### config.mk
export PLATFORM = asap7
export DESIGN_NAME = lr_car_detector
export DESIGN_NICKNAME = d
export VERILOG_FILES = /design/src/rtl/lr_car_detector.sv
export SDC_FILE = /design/constraint.sdc
export NUM_CORES = 1
export LEC_CHECK = 0
export BUFFER_PORTS_ARGS = -buffer_cell BUFx2_ASAP7_75t_R
export CORE_AREA = 1 1 6.3 6.5
export CORNER = WC
export CTS_BUF_LIST = BUFx4_ASAP7_75t_R BUFx8_ASAP7_75t_R
export DETAILED_ROUTE_END_ITERATION = 8
export DIE_AREA = 0 0 7.3 7.5
export PLACE_DENSITY_LB_ADDON = 0.12
export SYNTH_ARGS = -nofsm -noshare
export SYNTH_HDL_FRONTEND = slang
export SYNTH_SLANG_ARGS = --single-unit
### constraint.sdc
# times in ps, capacitances in fF
create_clock -name clk -period 450 [get_ports clk]
set_input_delay 0 -clock clk [delete_from_list [all_inputs] [get_ports clk]]
set_output_delay 0 -clock clk [all_outputs]
set_load 1 [all_outputs]
### src/rtl/lr_car_detector.sv
// Local-road vehicle detector: debounces the loop sensor, counts queued cars, and drains them on green.
// Latency: 2-flop sync + DEBOUNCE samples to an arrival (count at edge k+4 for DEBOUNCE=3); lr_has_car is decoded from the count register.
// Backpressure: none; an arrival at a saturated count is dropped and raises the sticky overflow flag.
//
// Ports:
//   clk, rst_n     rising-edge clock, asynchronous active-low reset
//   sensor         raw asynchronous loop sensor (1 = vehicle over loop)
//   lr_light       local-road light from the controller (3'b100 green)
//   lr_has_car     1 while car_count != 0
//   car_count      cars currently queued, saturating at 2**QW-1
//   arrival_pulse  one-cycle strobe per accepted car
//   overflow       sticky: an arrival was dropped at saturation
module lr_car_detector #(
    parameter int DEBOUNCE      = 3,
    parameter int DEPART_CYCLES = 2,
    parameter int QW            = 4
) (
    input  logic          clk,
    input  logic          rst_n,
    input  logic          sensor,
    input  logic [2:0]    lr_light,
    output logic          lr_has_car,
    output logic [QW-1:0] car_count,
    output logic          arrival_pulse,
    output logic          overflow
);

    localparam logic [3:0]    DEB_N    = 4'(DEBOUNCE);
    localparam logic [3:0]    DEP_LAST = 4'(DEPART_CYCLES - 1);
    localparam logic [QW-1:0] QMAX     = {QW{1'b1}};

    typedef enum logic [1:0] {
        IDLE,
        CONFIRM,
        PRESENT,
        RELEASE
    } state_t;

    logic          s1_q, s2_q;
    state_t        state_q, state_d;
    logic [3:0]    deb_q, deb_d;
    logic [3:0]    dep_q, dep_d;
    logic [QW-1:0] count_q, count_d;
    logic          ovf_q, ovf_d;
    logic          pulse_q;
    logic          arr;
    logic          dep;
    logic          green;
    logic          has_car;

    // Two-flop synchroniser; s2_q is the only sensor view used below.
    always_ff @(posedge clk or negedge rst_n) begin
        if (!rst_n) begin
            s1_q <= 1'b0;
            s2_q <= 1'b0;
        end else begin
            s1_q <= sensor;
            s2_q <= s1_q;
        end
    end

    // Debounce FSM: one accepted arrival per vehicle, symmetric filtering on release.
    always_comb begin
        state_d = state_q;
        deb_d   = deb_q;
        arr     = 1'b0;
        case (state_q)
            IDLE: begin
                if (s2_q) begin
                    if (DEBOUNCE == 1) begin
                        state_d = PRESENT;
                        deb_d   = 4'd0;
                        arr     = 1'b1;
                    end else begin
                        state_d = CONFIRM;
                        deb_d   = 4'd1;
                    end
                end
            end
            CONFIRM: begin
                if (!s2_q) begin
                    state_d = IDLE;
                    deb_d   = 4'd0;
                end else if (deb_q + 4'd1 == DEB_N) begin
                    state_d = PRESENT;
                    deb_d   = 4'd0;
                    arr     = 1'b1;
                end else begin
                    deb_d = deb_q + 4'd1;
                end
            end
            PRESENT: begin
                if (!s2_q) begin
                    if (DEBOUNCE == 1) begin
                        state_d = IDLE;
                        deb_d   = 4'd0;
                    end else begin
                        state_d = RELEASE;
                        deb_d   = 4'd1;
                    end
                end
            end
            RELEASE: begin
                if (s2_q) begin
                    // Vehicle still there after a short dip: no new arrival.
                    state_d = PRESENT;
                    deb_d   = 4'd0;
                end else if (deb_q + 4'd1 == DEB_N) begin
                    state_d = IDLE;
                    deb_d   = 4'd0;
                end else begin
                    deb_d = deb_q + 4'd1;
                end
            end
            default: begin
                state_d = IDLE;
                deb_d   = 4'd0;
            end
        endcase
    end

    // Departure timer: runs only on green with cars queued, restarts after each departure.
    assign green   = (lr_light == 3'b100);
    assign has_car = (count_q != '0);
    assign dep     = green && has_car && (dep_q == DEP_LAST);

    always_comb begin
        dep_d = dep_q + 4'd1;
        if (!green || !has_car || dep) begin
            dep_d = 4'd0;
        end
    end

    // Simultaneous arrival and departure cancel and never touch overflow.
    always_comb begin
        count_d = count_q;
        ovf_d   = ovf_q;
        case ({arr, dep})
            2'b10: begin
                if (count_q == QMAX) begin
                    ovf_d = 1'b1;
                end else begin
                    count_d = count_q + 1'b1;
                end
            end
            2'b01:   count_d = count_q - 1'b1;
            default: count_d = count_q;
        endcase
    end

    always_ff @(posedge clk or negedge rst_n) begin
        if (!rst_n) begin
            state_q <= IDLE;
            deb_q   <= 4'd0;
            dep_q   <= 4'd0;
            count_q <= '0;
            ovf_q   <= 1'b0;
            pulse_q <= 1'b0;
        end else begin
            state_q <= state_d;
            deb_q   <= deb_d;
            dep_q   <= dep_d;
            count_q <= count_d;
            ovf_q   <= ovf_d;
            pulse_q <= arr;
        end
    end

    assign car_count     = count_q;
    assign lr_has_car    = has_car;
    assign arrival_pulse = pulse_q;
    assign overflow      = ovf_q;

endmodule

# == Yosys cells after proc, flatten, opt, wreduce, memory -nomap -nowiden ==
# Index checks and enable logic that the tools add are counted.
# classes
add_sub_neg,4
mux,19
reduce_logical,13
n_eq_ne,14
# op_table
operator,n
2-to-1 mux 4 bit,7
one-hot mux 4 bit (4 select lines),1
"adder 4 x 1 -> 4 bit, second input constant",3
2-to-1 mux 2 bit,6
one-hot mux 2 bit (4 select lines),1
one-hot mux 4 bit (2 select lines),1
"== test 2 bit, second input constant",3
"inequality test 2 bit, second input constant",3
"inequality test 3 bit, second input constant",2
AND reduction 2 bit,3
"== test 2 x 1 -> 1 bit, second input constant",2
"== test 4 x 1 -> 1 bit, second input constant",1
"== test 4 x 2 -> 1 bit, second input constant",1
"== test 4 bit, second input constant",1
AND reduction 4 bit,1
nonzero test 4 bit,1
"subtractor 4 x 1 -> 4 bit, second input constant",1
"== test 3 bit, second input constant",1
2-to-1 mux 1 bit,3
logical AND 1 bit,2
zero test 1 bit,2
zero test 2 bit,1
logical OR 1 bit,2
nonzero test 2 bit,1
# word_totals
wordCells,58
register_bits,18
inputBits,6
out_inout_bits,7

# == Logic depth before layout (Yosys ltp) ==
# Gate-level depths: netlist (run 1).
# depth
word_depth,8
depth_mapped,9
ltp_nobuf,8

# == Least setup slack after synthesis (run 1) ==
# No wires, ideal clock.
# synth_path
path_type,reg-to-reg
from,register deb_q[2]
to,register count_q[2] (netlist: car_count[2])
synth_period_minus_slack_ps,488.4
t_arrival_ps,453.8
path_stages_with_launch,10
required_time_ps,415.4
path_slack_ps,-38.4
setup_ps,34.6
cell_sequence,DFFASRHQNx1 > NAND2x2 > OR4x2 > OA211x2 > BUFx6f > FAx1 > INVx1 > AND3x1 > AO21x1 > XNOR2x2
# synth_between
elab_chain_len,8
word_cells_on_any_way,11
# synth_rtl
element,line,rtl
from (decl),41,"logic [3:0] deb_q, deb_d;"
from (signal assigned),154,deb_q <= 4'd0;
from (signal assigned),161,deb_q <= deb_d;
adder 4 x 1 -> 4 bit (*),84,end else if (deb_q + 4'd1 == DEB_N) begin
== test 4 x 2 -> 1 bit (*),84,
2-to-1 mux 1 bit (*),84,
2-to-1 mux 1 bit (*),81,if (!s2_q) begin
2-to-1 mux 1 bit (*),67,case (state_q)
== test 2 bit / == test 2 x 1 -> 1 bit (equally long branches),138,"case ({arr, dep})"
inequality test 2 bit (no source line) / nonzero test 2 bit (equally long branches),n/a,
AND reduction 2 bit (no source line),n/a,
to (signal assigned),163,count_q <= count_d;
to (decl),43,"logic [QW-1:0] count_q, count_d;"
# Every way passes the cells marked *; elsewhere a longest branch is shown, timed or not.
# A chain may end at the register's enable or synchronous reset.

# == Worst setup path after layout (run 1) ==
# layout_path
from,register deb_q[3]
to,register count_q[2] (netlist: car_count[2])
# The elaborated chain is that of the path after synthesis.

==> flow_summary.rst, run 1 <==
.. list-table::
   :header-rows: 1

   * - Metric
     - Value
   * - Parity-gate share of the synthesized area counting xor and xnor cells
     - 5.91%
   * - Power Density
     - 8170 nW/um^2
   * - Via count of the first global-routing pass
     - approximately 970
   * - Leading post-synthesis cells by instance count
     - DFFASRHQNx1_ASAP7_75t_R (18), INVx1_ASAP7_75t_R (18), OA21x2_ASAP7_75t_R (8)
   * - Port-buffer cells
     - 12
   * - Post-detailed-placement cell area
     - 17.5 sq um
   * - Worst skew pair latency
     - 72 ps
   * - Reg-to-reg startpoint
     - deb_q[3]$_DFFE_PN0P_
   * - Setup total negative slack
     - 0 ps
   * - Proportion of layout cells with a drive suffix above 1
     - roughly 43%
   * - Dpl ws
     - 4.34 ps
   * - Routability congestion estimate
     - roughly 0.5
   * - Final core area utilization
     - 65.3%
   * - Worst min path class
     - in -> reg
   * - Final setup violation count
     - 0
   * - Slew Limit Fails
     - 0
   * - Worst EP arrival
     - 493 ps
   * - Core Area
     - between 20 and 30 sq um
   * - Clock slew seen by the registers of the worst setup and hold paths
     - 30 ps
   * - Ant. Diodes
     - 0
   * - Gates resized, CTS repair
     - 0
   * - Number of fillers in the final layout
     - 169
   * - Leak pwr
     - between 0.15 and 0.2 uW
   * - Share of synthesized cell area in and, or, nand and nor gates
     - a little under a fifth
   * - Maximum resistive drop on vdd
     - 3380 uV
   * - Floorplan die area
     - 54.8 sq um
   * - Global-route M2 utilization
     - 10.7%
   * - GR Overflow Total
     - 0
   * - Buffer cell driving the clock tree root
     - BUFx4_ASAP7_75t_R
   * - Largest area contributor in the synthesized netlist
     - DFFASRHQNx1_ASAP7_75t_R
   * - Post-synth cell types
     - 25
   * - Register area
     - 6.82 sq um
   * - Hold violation total from the final report
     - 0
   * - Count of cells along the worst register-to-register path
     - 8
   * - Number of CTS-inserted buffers
     - 3
   * - Via density
     - around 5.1
   * - Kind of start point of the critical path
     - flop
   * - Floorplan die width
     - roughly 7.3 um
   * - Row Count
     - 20
   * - Remaining design rule violation count
     - 0
   * - Number of sinks on the clock net
     - 18
   * - Cell types occupying the most area after synthesis
     - DFFASRHQNx1_ASAP7_75t_R (49%), OA21x2_ASAP7_75t_R (5.9%), INVx1_ASAP7_75t_R (5.7%), XNOR2x2_ASAP7_75t_R (4.6%), OAI21x1_ASAP7_75t_R (4.2%)
   * - Net total in the final layout
     - 155
   * - TritonCTS clock tree
     - done
   * - Final Skew
     - 3.53 ps
   * - Synthesized area per cell
     - ~0.15 sq um
   * - Final worst path period share
     - roughly 100%
   * - H-Tree Level Count
     - 1
   * - Fraction of the mapped netlist area in compound gates
     - 17.0%
   * - DPL Wire Length
     - roughly 190 um
   * - Worst setup path startpoint
     - deb_q[3]$_DFFE_PN0P_
   * - M3 demand-to-capacity share in global routing
     - 12.3%
   * - Antenna Violating Nets Remaining
     - 0
   * - Warnings from Yosys
     - 1
   * - Area occupied by multi-input gates
     - roughly 6 sq um
   * - Main flop type after synthesis
     - DFFASRHQNx1_ASAP7_75t_R
   * - RSZ-0062 raised after global routing
     - true
   * - Maximum number of pins on one net before global-route repair
     - 19
   * - Drt total wl
     - 225 um
   * - Initial Util
     - 48.9%
   * - Number of vias after detailed routing
     - between 900 and 1000
   * - Total design power
     - 151 uW
   * - GRT Total Usage
     - 5.52%
   * - Type of the worst setup path
     - reg -> reg
   * - Die Y-Extent
     - 7.50 um
   * - Gate count after technology mapping
     - 94
   * - Sequential fraction of the synthesis area
     - 49.4%
   * - Largest buffer count on any clock path
     - 2
   * - Share of synthesized registers carrying an async set or reset
     - 100%
   * - First-pass GRT wire length
     - ~380 um
   * - Fin worst setup slack
     - 2.04 ps
   * - Adder-cell share of the synthesized area
     - 1.48%
   * - Largest family of logic cells by synthesized area
     - simple AND/OR/NAND/NOR gates
   * - Most Crowded Layer GR
     - M3
   * - Max Fanout on Critical Path
     - 3
   * - Clock period minus final worst setup slack
     - around 450 ps
   * - Top cell type's share of synthesized area
     - 49.4%
   * - IO Pins
     - 13
   * - Detailed-router iteration count before antenna repair
     - 2
   * - Critical path required time
     - about 490 ps
   * - Worst slew pin tran
     - ~120 ps
   * - Post-route cell area
     - 18.5 sq um
   * - Status
     - finished, final reports clean
   * - Maximum operating frequency
     - about 2.2 GHz
   * - Nature of the critical path endpoint
     - flop
   * - Number of max-cap violations
     - 0
   * - Layout-stage area growth over the synthesis result
     - 33.6%
   * - Summed instance area of the synthesized netlist
     - ~14 sq um
   * - Worst max-slew margin expressed relative to the limit
     - 62.5%
   * - M4 routing resource usage after global routing
     - 2.06%
   * - Hold Startpoint
     - sensor
   * - Register bit total from synthesis
     - 18
   * - Initial DRC Count
     - 10
   * - WL/cell
     - about 1.2 um
   * - Hold path depth
     - 4
[through the flow]
step / instances / hold WS (ps)
finish: 187 / 3.89
global route: 187 / 2.56
global placement: 176 / 6.91
floorplan: 111 / -28.2
detailed placement: 176 / 7.01
CTS: 186 / 3.14
[registers in the layout (all words and copies together), names as in the netlist]
signal and count:
arrival_pulse 1, car_count 4, deb_q 4, dep_q 4, overflow 1, s1_q 1
s2_q 1, state_q 2
[what timing repair did]
action	4_1_cts	5_1_grt
endpoints found under the setup margin	0	1
hold buffers	6	0
setup buffers	0	1
endpoints found under the hold margin	19	0
[final cells by class]
class                           count  share of cell area, %
Tap cell                           40                   6.31
Timing Repair Buffer               33                   13.0
Inverter                           18                   4.26
Sequential cell                    18                   36.9
Clock buffer                        4                   2.60
Tie cell                           18                   4.26
Multi-Input combinational cell     56                   32.6
[report_power, final]
group	leakage (uW)	switching (uW)	internal (uW)
clock network	0.00825	10.8	15.2
registers	0.0422	6.12	44.2
logic	0.128	34.9	39.5
[cells in the final DEF (no fill, tap or decap), types with 2 or more instances in the layout]
cell / Yosys / layout
AO21x1_ASAP7_75t_R: 5 / 5
NAND2x1_ASAP7_75t_R: 3 / 3
OR3x1_ASAP7_75t_R: 5 / 5
DFFASRHQNx1_ASAP7_75t_R: 18 / 18
TIEHIx1_ASAP7_75t_R: 1 / 18
INVx1_ASAP7_75t_R: 18 / 18
XNOR2x2_ASAP7_75t_R: 4 / 4
AND4x1_ASAP7_75t_R: 2 / 2
BUFx4_ASAP7_75t_R: 0 / 3
BUFx2_ASAP7_75t_R: 0 / 33
OA21x2_ASAP7_75t_R: 8 / 8
AND3x1_ASAP7_75t_R: 3 / 3
AND2x2_ASAP7_75t_R: 5 / 5
NOR2x1_ASAP7_75t_R: 2 / 2
OR2x2_ASAP7_75t_R: 4 / 4
OAI21x1_ASAP7_75t_R: 5 / 5
[final timing paths]
check	slack [ps]	endpoint
min	4	s1_q$_DFF_PN0_
max	2	car_count[2]$_DFFE_PN0P_
min reg2reg	70	s2_q$_DFF_PN0_
max in group asynchronous	408	deb_q[3]$_DFFE_PN0P_
min in group asynchronous	8	dep_q[2]$_DFF_PN0_
max reg2reg	2	car_count[2]$_DFFE_PN0P_
[layer usage]
metal / up-vias / routed length [um]
M7: - / 0
M6: 0 / 0
M5: 0 / 5
M4: 12 / 16
M3: 41 / 125
M2: 519 / 78
M1: 387 / -
[worst max-delay path, cell delays in order, from the launching register on]
cell and delay [ps]:
DFFASRHQNx1_ASAP7_75t_R 103, NAND2x2_ASAP7_75t_R 21, OR4x2_ASAP7_75t_R 72, OA211x2_ASAP7_75t_R 58
FAx1_ASAP7_75t_R 42, INVx1_ASAP7_75t_R 21, AND3x1_ASAP7_75t_R 26, AO21x1_ASAP7_75t_R 35
XNOR2x2_ASAP7_75t_R 43
[cells by family after synthesis]
| logic type | count (synthesis) |
|---|---|
| fa+ha+maj | 1 |
| other cells | 1 |
| xor+xnor | 5 |
| compound gates | 22 |
| flops | 18 |
| buf+inv | 19 |
| simple gates | 28 |
Power figures use the tool's default switching activity.
==> inputs of run 2 (changes only) <==
Settings changed: PLACE_DENSITY from default to 0.75, PLACE_DENSITY_LB_ADDON 0.12 to default.
==> run 2 against run 1 <==
Power shrank 0.78%. Maximum frequency grew 0.53%. Final area shrank 0.79%. Clock power grew 2%. Sequential cell count is the same. Highest routed layer unchanged. Critical endpoint unchanged. Die area is the same. Global-route usage grew 0.13 points. Largest power group unchanged.
==> flow_summary.rst, run 2 (synthesis results as in run 1) <==
.. list-table::
   :header-rows: 1

   * - Metric
     - Value
   * - Maximum number of pins on one net before global-route repair
     - 19
   * - IO Pins
     - 13
   * - Via density
     - 5.26
   * - Gates resized, CTS repair
     - 0
   * - Critical path required time
     - 496 ps
   * - Sequential group share of total power
     - 33.6%
   * - Leak pwr
     - 0.175 uW
   * - Post-route cell area
     - roughly 18 sq um
   * - Post-detailed-placement cell area
     - 17.4 sq um
   * - Clock slew seen by the registers of the worst setup and hold paths
     - roughly 31 ps
   * - DPL Wire Length
     - between 150 and 200 um
   * - Via count of the first global-routing pass
     - between 900 and 1000
   * - WL/cell
     - 1.21 um
   * - Nature of the critical path endpoint
     - flop
   * - RSZ-0062 raised after global routing
     - true
   * - Type of the worst setup path
     - reg -> reg
   * - Initial DRC Count
     - 25
   * - Final setup violation count
     - 0
   * - Row Count
     - 20
   * - Most used cells in the layout excluding fill and tap cells
     - BUFx2_ASAP7_75t_R (31), INVx1_ASAP7_75t_R (18), DFFASRHQNx1_ASAP7_75t_R (18), TIEHIx1_ASAP7_75t_R (18), OA21x2_ASAP7_75t_R (8)
   * - Initial Util
     - 48.9%
   * - Maximum resistive drop on vdd
     - 3790 uV
   * - Kind of start point of the critical path
     - flop
   * - Final core area utilization
     - 64.8%
   * - Detailed-router iteration count before antenna repair
     - 2
   * - Remaining design rule violation count
     - 0
   * - Worst slew pin tran
     - roughly 120 ps
   * - Worst EP arrival
     - 491 ps
   * - Buffer cell driving the clock tree root
     - BUFx4_ASAP7_75t_R
   * - Final Skew
     - 3.82 ps
   * - Routability congestion estimate
     - 0.491
   * - Status
     - finished, final reports clean
   * - Most frequent standard cell in the layout excluding fill and tap cells
     - BUFx2_ASAP7_75t_R
   * - Net switching power
     - ~52 uW
   * - Clock group share of total power
     - 17.7%
   * - Antenna Violating Nets Remaining
     - 0
   * - Max Fanout on Critical Path
     - 3
   * - Count of cells along the worst register-to-register path
     - 8
   * - Floorplan die area
     - 54.8 sq um
   * - Proportion of total power due to net switching
     - 34.4%
   * - Worst skew pair latency
     - between 70 and 80 ps
   * - Worst max-slew margin expressed relative to the limit
     - 63.2%
   * - Comb power frac
     - roughly half
   * - GRT Total Usage
     - 5.65%
   * - Power Density
     - 8180 nW/um^2
   * - Post-CTS Setup Bufs
     - 0
   * - TritonCTS clock tree
     - done
   * - Clock period minus final worst setup slack
     - 446 ps
   * - Number of vias after detailed routing
     - 973
   * - Maximum operating frequency
     - 2.24 GHz
   * - GR Overflow Total
     - 0
   * - Cell Int Power
     - 98.0 uW
   * - Hold violation total from the final report
     - 0
   * - Die Y-Extent
     - 7.50 um
   * - Proportion of layout cells with a drive suffix above 1
     - a little over two fifths
   * - H-Tree Level Count
     - 1
   * - Layout-stage area growth over the synthesis result
     - 32.6%
   * - Core Area
     - ~28 sq um
   * - Ant. Diodes
     - 0
   * - First-pass GRT wire length
     - 392 um
   * - Worst hold slack
     - 3.09 ps
   * - Slew Limit Fails
     - 0
   * - Number of CTS-inserted buffers
     - 3
   * - Floorplan die width
     - 7.30 um
   * - Final worst path period share
     - 99.0%
   * - Drt total wl
     - 224 um
   * - Net total in the final layout
     - 153
   * - Largest buffer count on any clock path
     - 2
   * - Worst min path class
     - in -> async
   * - Port-buffer cells
     - 12
   * - Number of max-cap violations
     - 0
   * - Number of sinks on the clock net
     - 18
[run 2: area by class of cell]
class	count	area, sq um
fillers	153	9.96
flip-flops and latches	18	6.82
multi-input cells	56	6.02
repair buffers	31	2.26
well taps	40	1.17
inverters	18	0.787
tie cells	18	0.787
clock buffers	4	0.481
[run 2: final timing paths]
path,from,endpoint,slack [ps]
max in group asynchronous,rst_n,deb_q[2]$_DFFE_PN0P_,412
hold / removal,rst_n,dep_q[2]$_DFF_PN0_,3
setup reg to reg,deb_q[2]$_DFFE_PN0P_,car_count[2]$_DFFE_PN0P_,4
hold reg to reg,s1_q$_DFF_PN0_,s2_q$_DFF_PN0_,67
setup / recovery,deb_q[2]$_DFFE_PN0P_,car_count[2]$_DFFE_PN0P_,4
min in group clk,sensor,s1_q$_DFF_PN0_,4
[run 2: routing by layer]
metal | track usage [%] | wire length (um) | share of wire [%] | up-vias
M3 | 12.1 | 120 | 54 | 45
M7 | 0 | 0 | 0 | -
M2 | 11.4 | 77 | 34 | 530
M1 | - | - | - | 384
M4 | 1.82 | 16 | 7.1 | 14
M6 | 0 | 0 | 0 | 0
M5 | 2.21 | 10 | 4.5 | 0
[run 2: through the flow]
stage                     cells  total power, uW  setup slack (ps)  TNS (ps)
after detailed placement    175              124              7.83         0
after CTS                   185              150              5.10         0
final                       185              150              4.41         0
after global placement      175              122              13.2         0
after floorplan             111              105             -36.1     -38.1
after global routing        185              156             -7.78     -7.78
[run 2: timing repair]
| item | 4_1_cts | 5_1_grt |
|---|---|---|
| endpoints found under the setup margin | 0 | 1 |
| endpoints found under the hold margin | 19 | 0 |
| hold buffers | 6 | 0 |
[run 2: worst max-delay path, stage by stage, from the launching register on]
cell                     delay, ps
DFFASRHQNx1_ASAP7_75t_R        103
NAND2x2_ASAP7_75t_R             21
OR4x2_ASAP7_75t_R               72
OA211x2_ASAP7_75t_R             57
FAx1_ASAP7_75t_R                41
INVx1_ASAP7_75t_R               21
AND3x1_ASAP7_75t_R              26
AO21x1_ASAP7_75t_R              34
XNOR2x2_ASAP7_75t_R             43
[run 2: power groups by stage]
| stage | Clock (uW) | Combinational, uW | Sequential, uW |
|---|---|---|---|
| finish | 26.5 | 73.0 | 50.4 |
| global route | 27.9 | 76.9 | 50.8 |
| CTS | 26.7 | 73.4 | 50.3 |
| detailed placement | 0 | 72.5 | 51.1 |
| global placement | 0 | 71.4 | 51.1 |
| floorplan | 0 | 48.8 | 56.6 |
==> inputs of run 3 (changes only) <==
Settings changed: HOLD_SLACK_MARGIN from default to 12.0.
==> run 3 against run 2 <==
Clock skew increased by 0.76 ps. Maximum frequency increased by 0.44%. Highest routed layer unchanged. Sequential share of layout area decreased by 0.44 points. Power increased by 0.72%. Setup slack improved by 2.0 ps. Combinational power increased by 1%.
==> flow_summary.rst, run 3 (synthesis results as in run 1) <==
.. list-table::
   :header-rows: 1

   * - Metric
     - Value
   * - WL/cell
     - 1.25 um
   * - Sequential group share of total power
     - 33.3%
   * - Drt total wl
     - 235 um
   * - Maximum number of pins on one net before global-route repair
     - 19
   * - DP Cell Count
     - 175
   * - IO Pins
     - 13
   * - Critical path buffers and inverters
     - 1
   * - Ordered list of cells on the worst path
     - NAND2x2 > OR4x2 > OA211x2 > FAx1 > INVx1 > AND3x1 > AO21x1 > XNOR2x2
   * - Antenna Violating Nets Remaining
     - 0
   * - Largest buffer count on any clock path
     - 2
   * - Worst R2R End
     - car_count[2]$_DFFE_PN0P_
   * - Worst min path class
     - in -> reg
   * - Most used cells in the layout excluding fill and tap cells
     - BUFx2_ASAP7_75t_R (34), INVx1_ASAP7_75t_R (18), DFFASRHQNx1_ASAP7_75t_R (18), TIEHIx1_ASAP7_75t_R (18), OA21x2_ASAP7_75t_R (8)
   * - Clock group share of total power
     - 17.7%
   * - TritonCTS clock tree
     - done
   * - Number of max-cap violations
     - 0
   * - GR Overflow Total
     - 0
   * - Post-detailed-placement cell area
     - 17.4 sq um
   * - Count of cells along the worst register-to-register path
     - 8
   * - Floorplan die area
     - about 55 sq um
   * - Worst setup path startpoint
     - deb_q[2]$_DFFE_PN0P_
   * - Clock period minus final worst setup slack
     - about 440 ps
   * - Die Y-Extent
     - 7.50 um
   * - Via density
     - 5.30
   * - Via count of the first global-routing pass
     - 966
   * - Max Fanout on Critical Path
     - 3
   * - Maximum resistive drop on vdd
     - 3780 uV
   * - Gates resized, CTS repair
     - 0
   * - Number of vias after detailed routing
     - 997
   * - Row Count
     - 20
   * - DPL Wire Length
     - 184 um
   * - Slowest cell on the critical path
     - DFFASRHQNx1_ASAP7_75t_R
   * - Hold Startpoint
     - lr_light[1]
   * - Critical path required time
     - 497 ps
   * - Post-CTS Setup Bufs
     - 0
   * - Power Density
     - a little over 8000 nW/um^2
   * - Reg-to-reg setup timing slack
     - 6 ps
   * - Worst max-slew margin expressed relative to the limit
     - a little under two thirds
   * - Remaining design rule violation count
     - 0
   * - Net total in the final layout
     - around 160
   * - Initial Util
     - 48.9%
   * - Proportion of layout cells with a drive suffix above 1
     - 43.2%
   * - Proportion of total power due to net switching
     - 34.7%
   * - Hold violation total from the final report
     - 0
   * - Cell Int Power
     - approximately 98 uW
   * - Net switching power
     - 52.4 uW
   * - Post-route cell area
     - around 19 sq um
   * - Port-buffer cells
     - 12
   * - Status
     - finished, final reports clean
   * - Buffer cell driving the clock tree root
     - BUFx4_ASAP7_75t_R
   * - Number of sinks on the clock net
     - 18
   * - Reg-to-reg startpoint
     - deb_q[2]$_DFFE_PN0P_
   * - Ant. Diodes
     - 0
   * - Initial DRC Count
     - 28
   * - Comb power frac
     - approximately half
   * - GRT Total Usage
     - around 6%
   * - Floorplan die width
     - 7.30 um
   * - Maximum single-stage delay on the critical path
     - 103 ps
   * - H-Tree Level Count
     - 1
   * - Number of CTS-inserted buffers
     - 3
   * - Final worst path period share
     - 98.6%
   * - Logic depth of the worst setup path including buffers
     - 8
   * - Crit-path leading delay family
     - simple AND/OR/NAND/NOR gates
   * - Termination of the worst setup path
     - car_count[2]$_DFFE_PN0P_
   * - Worst skew pair latency
     - 73 ps
   * - Core Area
     - between 20 and 30 sq um
   * - Most frequent standard cell in the layout excluding fill and tap cells
     - BUFx2_ASAP7_75t_R
   * - Nature of the critical path endpoint
     - flop
   * - Final Skew
     - 4.57 ps
   * - Post-route non-filler standard cell count
     - 188
   * - Layout-stage area growth over the synthesis result
     - 34.2%
   * - Leak pwr
     - 0.178 uW
   * - Maximum operating frequency
     - 2.25 GHz
   * - Kind of start point of the critical path
     - flop
   * - RSZ-0062 raised after global routing
     - true
   * - Worst slew pin tran
     - 116 ps
   * - First-pass GRT wire length
     - 404 um
   * - Clock slew seen by the registers of the worst setup and hold paths
     - 33 ps
   * - Slew Limit Fails
     - 0
   * - Worst EP arrival
     - 490 ps
   * - Final setup violation count
     - 0
   * - Detailed-router iteration count before antenna repair
     - 3
   * - Type of the worst setup path
     - reg -> reg
   * - Routability congestion estimate
     - 0.491
-- run 3: worst min path at each step --
stage,end,slack [ps],cells past startpoint
finish,dep_q[1]$_DFF_PN0_,15,5
global placement,s1_q$_DFF_PN0_,7,1
floorplan,arrival_pulse$_DFF_PN0_,-28,0
CTS,dep_q[1]$_DFF_PN0_,16,5
global route,dep_q[1]$_DFF_PN0_,19,5
detailed placement,s1_q$_DFF_PN0_,7,1
-- run 3: tightest hold or removal path, stage by stage --
cell and delay [ps]:
BUFx2_ASAP7_75t_R 18, OR2x2_ASAP7_75t_R 28, OR3x1_ASAP7_75t_R 32, OR3x1_ASAP7_75t_R 26, INVx1_ASAP7_75t_R 10
-- run 3: layout make-up --
class                      instances  area [sq um]
clock buffer                       4         0.481
fill                             155          9.74
inverter                          18         0.787
multi-input combinational         56          6.02
sequential                        18          6.82
tap                               40          1.17
tie                               18         0.787
timing repair buffer              34          2.48
-- run 3: metal layers --
metal | up-vias | wire length, um | GRT usage [%]
M7 | - | 0 | 0
M6 | 0 | 0 | 0
M5 | 0 | 9 | 2.05
M4 | 16 | 17 | 1.82
M3 | 53 | 132 | 13.1
M2 | 538 | 76 | 11.3
M1 | 390 | - | -
-- run 3: what timing repair did --
item / in CTS / in global routing
endpoints found under the setup margin: 0 / 1
hold endpoints to repair: 20 / 0
hold buffers: 9 / 0
-- run 3: through the flow --
step | util [%] | power, uW | hold WS (ps) | setup slack [ps] | TNS [ps]
floorplan | - | 105 | -28.2 | -36.1 | -38.1
global placement | 61.5 | 122 | 6.95 | 13.2 | 0
finish | 65.6 | 151 | 14.6 | 6.37 | 0
detailed placement | 61.5 | 124 | 6.88 | 7.83 | 0
CTS | 65.6 | 151 | 15.6 | 5.10 | 0
global route | 65.6 | 156 | 19.3 | -7.31 | -7.31
-- run 3: power groups by stage --
stage          clock, uW  sequential [uW]  combinational, uW
6_report            26.7             50.3               73.9
2_1_floorplan          0             56.6               48.8
4_1_cts             26.7             50.3               73.8
3_5_place_dp           0             51.1               72.5
5_1_grt             28.0             50.8               77.5
3_3_place_gp           0             51.1               71.4
